--- config.mk ---
export PLATFORM = asap7
export DESIGN_NAME = apb_master
export DESIGN_NICKNAME = d
export VERILOG_FILES = /design/src/rtl/apb_master.sv
export SDC_FILE = /design/constraint.sdc
export NUM_CORES = 1
export LEC_CHECK = 0
export BUFFER_PORTS_ARGS = -buffer_cell BUFx4_ASAP7_75t_R
export CAP_MARGIN = 20
export CORE_AREA = 1.2 1.2 12.3 12.5
export CORNER = TC
export CTS_CLUSTER_SIZE = 40
export DETAILED_ROUTE_END_ITERATION = 7
export DIE_AREA = 0 0 13.5 13.7
export PLACE_DENSITY_LB_ADDON = 0.15
export SLEW_MARGIN = 40
export SYNTH_ARGS = -nofsm -noshare
export SYNTH_HDL_FRONTEND = slang
export SYNTH_SLANG_ARGS = --single-unit
--- constraint.sdc ---
# times in ps, capacitances in fF
create_clock -name PCLK -period 464 [get_ports PCLK]
set_input_delay 69.6 -clock PCLK [delete_from_list [all_inputs] [get_ports PCLK]]
set_output_delay 69.6 -clock PCLK [all_outputs]
set_load 0.5 [all_outputs]
--- src/rtl/apb_master.sv ---
// ============================================================================
//  Module      : apb_master
//  Description : Single-outstanding APB master. Accepts one command at a time
//                over a valid/ready handshake, runs the SETUP/ACCESS phases,
//                and returns a one-cycle response. Aborts with an error if the
//                slave holds PREADY low for TIMEOUT access cycles.
//  Revision    : 1.0 - initial release
// ============================================================================
`default_nettype none

module apb_master #(
    parameter int TIMEOUT = 16
) (
    input  logic        PCLK,
    input  logic        PRESETn,

    input  logic        cmd_valid,
    output logic        cmd_ready,
    input  logic        cmd_write,
    input  logic [2:0]  cmd_addr,
    input  logic [31:0] cmd_wdata,

    output logic        rsp_valid,
    output logic [31:0] rsp_rdata,
    output logic        rsp_err,

    output logic        PSEL,
    output logic        PENABLE,
    output logic        PWRITE,
    output logic [2:0]  PADDR,
    output logic [31:0] PWDATA,
    input  logic [31:0] PRDATA,
    input  logic        PREADY
);

    // Wait-counter value at which a further PREADY=0 edge aborts the transfer.
    localparam logic [7:0] LAST_WAIT = 8'(TIMEOUT - 1);

    typedef enum logic [1:0] {
        IDLE   = 2'd0,
        SETUP  = 2'd1,
        ACCESS = 2'd2
    } state_t;

    state_t     state;
    logic [7:0] wait_cnt;

    // The master is ready only when no transfer is in flight.
    assign cmd_ready = (state == IDLE);

    // Transfer sequencing with all APB and response outputs registered.
    always_ff @(posedge PCLK) begin
        if (!PRESETn) begin
            state     <= IDLE;
            wait_cnt  <= 8'd0;
            PSEL      <= 1'b0;
            PENABLE   <= 1'b0;
            PWRITE    <= 1'b0;
            PADDR     <= 3'd0;
            PWDATA    <= 32'h0;
            rsp_valid <= 1'b0;
            rsp_err   <= 1'b0;
            rsp_rdata <= 32'h0;
        end else begin
            // Response is a single-cycle strobe; rdata/err hold until the next one.
            rsp_valid <= 1'b0;
            case (state)
                IDLE: begin
                    if (cmd_valid) begin
                        PWRITE  <= cmd_write;
                        PADDR   <= cmd_addr;
                        PWDATA  <= cmd_wdata;
                        PSEL    <= 1'b1;
                        PENABLE <= 1'b0;
                        state   <= SETUP;
                    end
                end
                SETUP: begin
                    PENABLE  <= 1'b1;
                    wait_cnt <= 8'd0;
                    state    <= ACCESS;
                end
                ACCESS: begin
                    if (PREADY) begin
                        // Completion takes priority over a coincident timeout.
                        PSEL      <= 1'b0;
                        PENABLE   <= 1'b0;
                        rsp_valid <= 1'b1;
                        rsp_err   <= 1'b0;
                        rsp_rdata <= PWRITE ? 32'h0 : PRDATA;
                        state     <= IDLE;
                    end else if (wait_cnt == LAST_WAIT) begin
                        PSEL      <= 1'b0;
                        PENABLE   <= 1'b0;
                        rsp_valid <= 1'b1;
                        rsp_err   <= 1'b1;
                        rsp_rdata <= 32'h0;
                        state     <= IDLE;
                    end else if (wait_cnt != 8'hFF) begin
                        wait_cnt <= wait_cnt + 8'd1;
                    end
                end
                default: begin
                    PSEL    <= 1'b0;
                    PENABLE <= 1'b0;
                    state   <= IDLE;
                end
            endcase
        end
    end

endmodule

`default_nettype wire

After elaboration in Yosys (flattened, before gate mapping)
Index checks and enable logic that the tools add are counted.
{ "totals": {"ff_bits": 82, "wordCells": 51} }
{ "classes": {"addsub": 1, "eq_ne": 9, "mux": 21, "bitwise": 1, "n_reduce_logical": 9} }
{ "op_table": {"columns": ["operator", "count"], "rows": [
  ["2-to-1 mux 32 bit", 3],
  ["2-to-1 mux 8 bit", 3],
  ["case mux 8 bit (2 select lines)", 1],
  ["adder 8 x 1 -> 8 bit, second input constant", 1],
  ["equality test 8 x 4 -> 1 bit, second input constant", 1],
  ["2-to-1 mux 1 bit", 8],
  ["!= test 2 bit, second input constant", 4],
  ["!= test 8 bit, second input constant", 1],
  ["AND reduction 2 bit", 4],
  ["2-to-1 mux 2 bit", 3],
  ["case mux 1 bit (3 select lines)", 2],
  ["case mux 2 bit (3 select lines)", 1],
  ["AND reduction 4 bit", 1],
  ["nonzero test 2 bit", 2],
  ["!= test 3 bit, second input constant", 1],
  ["AND reduction 3 bit", 1],
  ["equality test 2 x 1 -> 1 bit, second input constant", 1],
  ["equality test 2 bit, second input constant", 1],
  ["zero test 2 bit", 1],
  ["inverter 1 bit", 1]
]} }

Depth between registers and ports, before layout
Gate-level depths: netlist of run 1.
{ "depth": {"word_depth": 5, "ltp_mapped": 6, "depth_no_buf": 4} }

Worst setup path after synthesis of run 1
OpenSTA, ideal clock, no wires.
{ "synth_path": {"path_type": "reg-to-reg", "from": "reg wait_cnt[2]", "to": "reg wait_cnt[2]", "t_arrival_ps": 235.2, "required_ps": 443.4, "setup_slack_ps": 208.2, "stages_incl_launch_ff": 6, "path_buffers": 1, "period_less_slack_ps": 255.8, "path_cell_list": "DFFHQNx1 OR5x1 OA211x2 BUFx6f NAND3x1 AND5x2"} }
{ "synth_via": {"elab_chain_len": 5, "word_cells_on_any_way": 10, "cone_classes": "add/sub (1); eq/ne (4); mux (4); reduce/logical (1)"} }
{ "synth_rtl": {"columns": ["element", "line_no", "source"], "rows": [
  ["start: declaration", "46", "logic [7:0] wait_cnt;"],
  ["start signal: assignment", "100", "wait_cnt <= wait_cnt + 8'd1;"],
  ["adder 8 x 1 -> 8 bit", "100", null],
  ["2-to-1 mux 8 bit", "99", "end else if (wait_cnt != 8'hFF) begin"],
  ["2-to-1 mux 8 bit", "92", "end else if (wait_cnt == LAST_WAIT) begin"],
  ["2-to-1 mux 8 bit", "84", "if (PREADY) begin"],
  ["case mux 8 bit (2 select lines)", "67", "case (state)"]
]} }
Several ways; a longest one is shown, not always the timed one. The select of a mux whose other input is x is not followed.
A chain may end at the register's enable or synchronous reset.

==> metrics, run 1 <==
outcome=completed; via-per-instance ratio=6.407; GRT Residual Overflow=0; Syn-to-layout area delta=37.74%; Die W=around 14 microns; gr usage total=7.494%; Mapped Cells=358; Final Hold Viols=0; ys async rst share=0%; Slew Limit Headroom=around two thirds; CTS Buf Count=9; H-tree levels=3; hold path cells=2; final WL=1.137 mm; Primary FF master, synth=DFFHQNx1; crit path launch=PENABLE; Placement Setup Slack=159.4 ps; Critical Path RT=between 300 and 400 ps; Die H=about 14 microns; kind of critical path=reg2out; RSZ-0062 raised after global routing=false; Yosys top cell by area=DFFHQNx1; drt pass-1 iters=3; xor/xnor share of the synthesized area=0%; Compound-Gate Fraction of Synth Area=around 30%; Yosys reg bits=81; post-CTS setup buffer count=0; Starting Density=approximately two fifths; DR DRC count=0; CTS tree=built; Max Clk Rate=around 2900 MHz; crit path DAT=approximately 280 ps; Setup crit end kind=output port; post-synth cell types=27; RR Startpoint=wait_cnt[6]; Seq/Total Area, Yosys=roughly half; drt initial violations=72; number of global-route vias before repair=between 3000 and 4000; syn nets=430; final net count=563; adder-cell area share of the yosys netlist=0%; largest fanout on the critical path=41; CTS sink cnt=81; Synth Area per Inst=0.1334 sq um; layout cell share with drive strength beyond 1=45.36%; setup ws final=approximately 120 ps; Pwr Total=0.0004758 W; synthesized-area fraction occupied by and/or/nand/nor cells=8.824%; Hold Path Class=in2reg; Core Rows=41; final setup vio count=0; Synth top cells by count=DFFHQNx1, INVx1, AO21x1, OA211x2, AO22x1; I/O pin cnt=145; final RePlAce weighted congestion=0.5166; R2R cell count=4; Setup Skew=approximately 4.1 ps; Max Root-Sink Buffers=2; measured slew at the worst slew-check pin=about 110 ps; Seq. cell area=about 24 sq um; hold path startpoint=PRDATA[14]; cts-stage hold buffer count=0; largest cells by area after synthesis=DFFHQNx1, OA211x2, AO22x1; total die area=between 150 and 200 sq um; Core Region=121.9 sq um; max-cap violations=0; via count=around 3700; # diodes=0; # fillers=630; PD cells=about 7200 nW/um^2; most frequent cell after synthesis=DFFHQNx1; Multi-input gate area=18.52 sq um; Yosys top cell area share=roughly half; placed wire-length estimate=between 800 and 900 microns; root buffer cell=BUFx4; crit start category=flop; leak pwr=roughly 64 nW; post-CTS sizing=0; Final Cycle Share=between 70% and 80%; WL/cell=~2.0 microns; Hold WS=between 20 and 30 ps; Final Critical Period=roughly 350 ps; first-pass GRT wire length=between 1.5 and 2 mm; worst skew pair latency=approximately 64 ps; pin count of the biggest net entering global routing=52; post-route ant nets=0; synthesized area=about 48 sq um; Slew Viols, Final=0; Synth Warn #=1; Worst VDD drop=3232 uV; clock-pin slew on the worst setup and hold paths=25 ps; Port-buffer cells=144; setup_tns=0 ps; largest family of logic cells by synthesized area=compound AO/OA/AOI/OAI gates
-- power by group --
| part | switching (W) | total [W] | leakage, nW | internal [W] |
|---|---|---|---|---|
| Clock | 0.0000721 | 0.000175 | 3.40 | 0.000102 |
| Sequential | 0.00000345 | 0.000223 | 18.0 | 0.000219 |
| Combinational | 0.0000288 | 0.0000787 | 42.5 | 0.0000499 |
-- cells in the final DEF, fill, tap and decap left out, types with 6 or more instances in the layout --
master | Yosys | final
OA211x2 | 40 | 40
DFFHQNx1 | 81 | 81
OA21x2 | 7 | 7
AND2x2 | 6 | 6
OR3x1 | 7 | 7
INVx1 | 80 | 80
NOR2x1 | 6 | 6
AO22x1 | 33 | 33
BUFx4 | 0 | 153
AO21x1 | 41 | 41
AND4x1 | 6 | 6
-- stage by stage --
stage,cells,area [sq um],utilization [%]
floorplan,358,47.75,-
global route,578,65.77,53.93
detailed placement,560,63.04,51.70
CTS,576,65.51,53.72
finish,578,65.77,53.93
global placement,560,63.04,51.70
-- area by class of cell --
type / count / share of cell area (%)
multi-input cells: 169 / 28.15
well taps: 82 / 3.636
repair buffers: 149 / 23.14
clock buffers: 15 / 3.636
flip-flops and latches: 81 / 35.91
clock inverters: 1 / 0.1108
inverters: 81 / 5.409
-- critical path: stages (launching register included) --
cell and delay, ps:
DFFHQNx1 80, BUFx3 59, AND2x2 41, BUFx4 26
-- registers in the layout, indices dropped and copies added (netlist names) --
signal	count
PSEL	1
state	1
rsp_err	1
wait_cnt	8
PENABLE	1
PWDATA	32
rsp_valid	1
PADDR	3
rsp_rdata	32
PWRITE	1
-- per-layer routing --
metal | share of wire, % | wire [microns] | global-route usage [%]
M7 | 0 | 0 | 0
M3 | 40 | 458 | 12.09
M5 | 7.6 | 86 | 4.237
M4 | 10 | 115 | 3.364
M6 | 0 | 0 | 0
M2 | 42 | 477 | 17.73
-- worst paths after layout --
kind	endpoint	slack (ps)
worst max-delay path	cmd_ready	116
worst min-delay path	rsp_rdata[14]	29
worst max register to register	rsp_rdata[29]	178
worst min register to register	rsp_rdata[14]	65
-- kinds of logic (layout without fill, tap and decap cells) --
family / count (synthesis) / in the layout
AO/OA/AOI/OAI: 127 / 127
buffers and inverters: 108 / 246
flip-flops: 81 / 81
AND/OR/NAND/NOR: 42 / 42
Note: power is estimated with default switching activity, not from simulation.
==> run 2: changes to the inputs <==
clock period = 351 ps   (was 464 ps; I/O delays follow)
==> run 2 against run 1 <==
Compared with the run above:
- die area stayed put
- worst hold slack got worse by 16 ps
- critical path depth is the same
- count of clock-buffer cells in the layout is the same
- routed wire length fell by 0.53%
- sequential power is 32% higher
- clock skew is 0.22 ps lower
- critical path type unchanged
- total power grew 29%
- via count hardly changed
- final cell count up 0.17%
==> metrics, run 2 (same netlist as run 1, synthesis figures left out) <==
Max Clk Rate=roughly 3200 MHz; Hold Path Class=in2reg; CTS Buf Count=9 (unchanged); placed wire-length estimate=842 microns (+2.9%); post-route ant nets=0 (unchanged); Core Region=121.9 sq um (unchanged); Die W=13.50 microns (unchanged); number of global-route vias before repair=3553 (-1.3%); leak pwr=63.55 nW (-0.67%); DR DRC count=0 (unchanged); I/O pin cnt=145 (unchanged); post-CTS sizing=0 (unchanged); Setup Skew=3.830 ps (-0.2205 ps); Setup crit end kind=output port; Final Cycle Share=between 80% and 90%; Final Critical Period=slightly above 300 ps; cts-stage hold buffer count=0 (unchanged); layout cell share with drive strength beyond 1=45.47% (+0.11 points); M2 WL=455 microns (-4.6%); total die area=185.0 sq um (unchanged); outcome=completed; # fillers=631 (+0.16%); Syn-to-layout area delta=37.44%; Slew Viols, Final=0 (unchanged); kind of critical path=reg2out; final RePlAce weighted congestion=0.5244 (+1.5%); max-cap violations=0 (unchanged); gr usage total=7.420% (-0.074 points); crit path DAT=259 ps (-20 ps); Max Root-Sink Buffers=2 (unchanged); WL M4=135 microns (+17%); CTS sink cnt=81 (unchanged); WL M3=457 microns (-0.22%); clock-pin slew on the worst setup and hold paths=24 ps (about the same); worst skew pair latency=64 ps (about the same); final setup vio count=0 (unchanged); Top Registers=PWDATA: 32 flops, rsp_rdata: 32 flops, wait_cnt: 8 flops; Core Rows=41 (unchanged); drt initial violations=42 (-42%); # diodes=0 (unchanged); Final Hold Viols=0 (unchanged); Critical Path RT=298 ps (-96 ps); setup_tns=0 ps (unchanged); measured slew at the worst slew-check pin=104.4 ps (-5.299 ps); post-CTS setup buffer count=0 (unchanged); PD cells=9325 nW/um^2 (+29%); root buffer cell=BUFx4; pin count of the biggest net entering global routing=39 (-25%); Worst VDD drop=5990 uV (+85%); final WL=1.131 mm (-0.53%); RSZ-0062 raised after global routing=false; GRT Residual Overflow=0 (unchanged); Pwr Total=0.0006119 W (+29%); largest fanout on the critical path=19 (-54%); H-tree levels=3 (unchanged); CTS tree=built; crit start category=flop; first-pass GRT wire length=1.774 mm (-1.2%); commonest non-fill, non-tap cells in the layout=BUFx4, DFFHQNx1, INVx1; Core Util, Final=53.81% (-0.12 points); drt pass-1 iters=3 (unchanged); final net count=564 (+0.18%); via count=3704 (+0.027%); Starting Density=39.16% (unchanged); commonest non-fill, non-tap cell in the layout=BUFx4; Slew Limit Headroom=67.39% (+1.7 points); Port-buffer cells=144 (unchanged); via-per-instance ratio=6.397 (-0.15%); Die H=13.70 microns (unchanged); WL/cell=1.953 microns (-0.70%)
run 2: changes by cell type in the layout (fill, tap and decap cells not counted), sizes merged:
cell and change:
BUF +1
run 2: power by group:
group / internal, W / leakage, nW / switching, W / total [W]
logic: 0.0000665 / 42.5 / 0.0000381 / 0.000105
registers: 0.000290 / 18.0 / 0.00000475 / 0.000295
clock network: 0.000120 / 3.04 / 0.0000932 / 0.000213
total: 0.000476 / 63.5 / 0.000136 / 0.000612
run 2: per-stage QoR:
stage / hold slack [ps] / setup slack, ps / cells / instance area, sq um
2_1_floorplan: 59.74 / 95.20 / 358 / 47.75
3_3_place_gp: 64.36 / 71.94 / 563 / 63.36
3_5_place_dp: 64.85 / 67.78 / 563 / 63.36
4_1_cts: 10.37 / 38.95 / 579 / 65.62
5_1_grt: 6.964 / 30.21 / 579 / 65.62
6_report: 13.20 / 39.73 / 579 / 65.62
run 2: worst paths after layout:
path | endpoint | slack [ps] | start | depth (start not counted)
setup reg to reg | rsp_rdata[2] | 63 | wait_cnt[6] | 4
setup / recovery | cmd_ready | 40 | PENABLE | 3
hold reg to reg | wait_cnt[7] | 64 | wait_cnt[7] | 1
hold / removal | rsp_rdata[18] | 13 | PRDATA[18] | 2
run 2: critical path, cell delays in order, from the launching register on:
cell	delay [ps]
DFFHQNx1	88
BUFx3	50
AND2x2	30
BUFx4	25
run 2: final cells by class:
class,count,area (sq um),area share (%)
clock buffers,15,2.158,3.288
well taps,82,2.391,3.644
flip-flops and latches,81,23.62,35.99
repair buffers,150,15.28,23.28
multi-input cells,169,18.52,28.22
inverters,81,3.558,5.421
clock inverters,1,0.1021,0.1555
run 2: per-layer routing:
metal	up-vias	share of wire [%]	global-route usage (%)
M6	0	0	0
M5	2	7.3	4.452
M3	251	40	12.09
M1	1483	-	-
M7	-	0	0
M2	1877	40	16.85
M4	91	12	3.687
==> run 3: changes to the inputs <==
ABC_AREA = 1   (was not set)
CORE_AREA = 1.2 1.2 12.8 13   (was 1.2 1.2 12.3 12.5)
DIE_AREA = 0 0 14 14.2   (was 0 0 13.5 13.7)
==> run 3 against run 2 <==
Compared with the run above:
- maximum frequency is 3.4% higher
- total power down 4.8%
- synthesized cell count grew 13%
- combinational power rose by 10%
- utilization fell by 1.3 points
- cell area grew 7.4%
- die area increased by 7.5%
- global-route usage increased by 0.22 points
- clock skew down 0.058 ps
- final cell count is 9.7% higher
- critical endpoint is now rsp_rdata[30]
- largest cell class unchanged
- largest power group unchanged
==> metrics, run 3 <==
outcome=completed; synthesized-area fraction occupied by and/or/nand/nor cells=14.66% (+5.8 points); pin count of the biggest net entering global routing=42 (+7.7%); Max Root-Sink Buffers=2 (unchanged); RSZ-0062 raised after global routing=false; WL/cell=1.896 microns (-2.9%); Net Sw Frac=24.25% (+2.0 points); Setup Skew=3.772 ps (-0.05787 ps); setup_tns=0 ps (unchanged); Compound-Gate Fraction of Synth Area=29.21% (-0.74 points); layout cell share with drive strength beyond 1=52.28% (+6.8 points); total die area=198.8 sq um (+7.5%); Port-buffer cells=144 (unchanged); final setup vio count=0 (unchanged); synthesized area=52.81 sq um (+11%); Final Hold Viols=0 (unchanged); Synth Warn #=1 (unchanged); post-CTS setup buffer count=0 (unchanged); ys async rst share=0% (unchanged); Slew Limit Headroom=64.69% (-2.7 points); Hold Path Class=in2reg; kind of critical path=reg2reg; setup ws final=49.86 ps (+10.13 ps); Core Rows=43 (+4.9%); # diodes=0 (unchanged); final WL=1.204 mm (+6.5%); Seq. cell area=23.62 sq um (unchanged); clock-pin slew on the worst setup and hold paths=24 ps (about the same); Yosys top cell area share=44.73% (-4.7 points); via count=3894 (+5.1%); # fillers=736 (+17%); Critical Path RT=402 ps (+104 ps); commonest non-fill, non-tap cells in the layout=BUFx4, INVx1, DFFHQNx1; syn nets=478 (+11%); placed inst area=68.74 sq um (+8.5%); Die H=14.20 microns (+3.6%); cts-stage hold buffer count=0 (unchanged); combinational share of power=19.8% (+2.7 points); CTS tree=built; I/O pin cnt=145 (unchanged); final net count=617 (+9.4%); GRT Residual Overflow=0 (unchanged); Synth top cells by count=INVx1, DFFHQNx1, OA21x2, AND3x1, AO22x2; CTS Buf Count=9 (unchanged); drt initial violations=68 (+62%); final instance area=70.45 sq um (+7.4%); Synth Area per Inst=0.1301 sq um (-2.5%); Die W=14 microns (+3.7%); Seq pwr share=50.2% (+2.1 points); root buffer cell=BUFx4; Internal=0.0004415 W (-7.2%); Top Registers=PWDATA: 32 flops, rsp_rdata: 32 flops, wait_cnt: 8 flops; Mapped Cells=406 (+13%); clock power share=29.9% (-4.9 points); first-pass GRT wire length=1.911 mm (+7.7%); Pwr Total=0.0005829 W (-4.8%); largest cells by area after synthesis=DFFHQNx1, OA21x2, AO22x2; most frequent cell after synthesis=INVx1; crit path DAT=353 ps (+94 ps); Final Critical Period=301.1 ps (-10.13 ps); Yosys top cell by area=DFFHQNx1; Starting Density=39.36% (+0.21 points); post-CTS sizing=0 (unchanged); commonest non-fill, non-tap cell in the layout=BUFx4; Placement Setup Slack=52.81 ps (-14.97 ps); leak pwr=69.62 nW (+9.6%); via-per-instance ratio=6.132 (-4.1%); P_sw=0.0001413 W (+3.9%); Syn-to-layout area delta=33.41%; Yosys reg bits=81 (unchanged); number of global-route vias before repair=3832 (+7.9%); max-cap violations=0 (unchanged); post-route ant nets=0 (unchanged); drt pass-1 iters=4 (+1); PD cells=8273 nW/um^2 (-11%); crit start category=flop; gr usage total=7.637% (+0.22 points); post-synth cell types=21 (-22%); final RePlAce weighted congestion=0.5353 (+2.1%); Core Region=134.2 sq um (+10%); largest family of logic cells by synthesized area=compound AO/OA/AOI/OAI gates; Seq/Total Area, Yosys=44.73% (-4.7 points); Multi-input gate area=23.17 sq um (+25%); CTS sink cnt=81 (unchanged); Final Cycle Share=85.80% (-2.9 points); largest fanout on the critical path=32 (+13); DR DRC count=0 (unchanged); adder-cell area share of the yosys netlist=0% (unchanged); xor/xnor share of the synthesized area=0% (unchanged); Setup crit end kind=flop; Core Util, Final=52.51% (-1.3 points); Slew Viols, Final=0 (unchanged); placed wire-length estimate=888 microns (+5.5%); Worst VDD drop=2420 uV (-60%); Max Clk Rate=3321 MHz (+3.4%); Primary FF master, synth=DFFHQNx1; worst skew pair latency=63 ps (about the same); measured slew at the worst slew-check pin=113.0 ps (+8.620 ps); H-tree levels=3 (unchanged)
-- run 3: changes by cell type after synthesis, sizes merged, moves of 35 or more --
cell,change
AND3,+35
AO21,-39
OA21,+71
OA211,-40
-- run 3: layer usage --
layer  global-route usage [%]  vias up  routed length, microns
M7                          0        -                       0
M6                          0        0                       0
M5                      3.898        0                      69
M4                      4.692       61                     155
M3                      12.22      234                     467
M2                      17.28     1999                     511
M1                          -     1600                       -
-- run 3: critical path, stage by stage, from the launching register on --
cell and delay [ps]:
DFFHQNx1 71, NOR2x1 32, NAND2x2 28, INVx2 11
AOI21x1 22, NOR2x2 20, NOR2x2 53, AO22x2 43
-- run 3: power by group through the flow --
stage / logic, W / clock network, W / registers, W
2_1_floorplan: 0.0000677 / 0 / 0.000304
3_3_place_gp: 0.000116 / 0 / 0.000304
3_5_place_dp: 0.000116 / 0 / 0.000304
4_1_cts: 0.000117 / 0.000178 / 0.000293
5_1_grt: 0.000122 / 0.000186 / 0.000293
6_report: 0.000116 / 0.000174 / 0.000293
-- run 3: final cells by class --
| type | count | share of cell area [%] |
|---|---|---|
| Clock buffer | 14 | 2.318 |
| Multi-Input combinational cell | 210 | 32.88 |
| Sequential cell | 81 | 33.53 |
| Clock inverter | 1 | 0.1035 |
| Inverter | 91 | 5.753 |
| Timing Repair Buffer | 152 | 21.85 |
| Tap cell | 86 | 3.560 |
-- run 3: path summary, 6_finish.rpt --
| kind | startpoint | endpoint | slack, ps | cells past startpoint |
|---|---|---|---|---|
| min | cmd_valid | state[0] | 14 | 2 |
| min reg2reg | rsp_rdata[16] | rsp_rdata[16] | 66 | 2 |
| max reg2reg | wait_cnt[2] | rsp_rdata[30] | 50 | 7 |
| max | wait_cnt[2] | rsp_rdata[30] | 50 | 7 |
-- run 3: kinds of logic (layout without fill, tap and decap cells) --
logic type | after synthesis | after routing
AO/OA/AOI/OAI | 134 | 134
buffers and inverters | 115 | 258
flip-flops | 81 | 81
AND/OR/NAND/NOR | 76 | 76
-- run 3: metrics by stage --
stage,instances,hold slack (ps)
2_1_floorplan,406,55.21
4_1_cts,635,10.51
3_3_place_gp,620,65.84
5_1_grt,635,8.248
6_report,635,13.69
3_5_place_dp,620,65.40
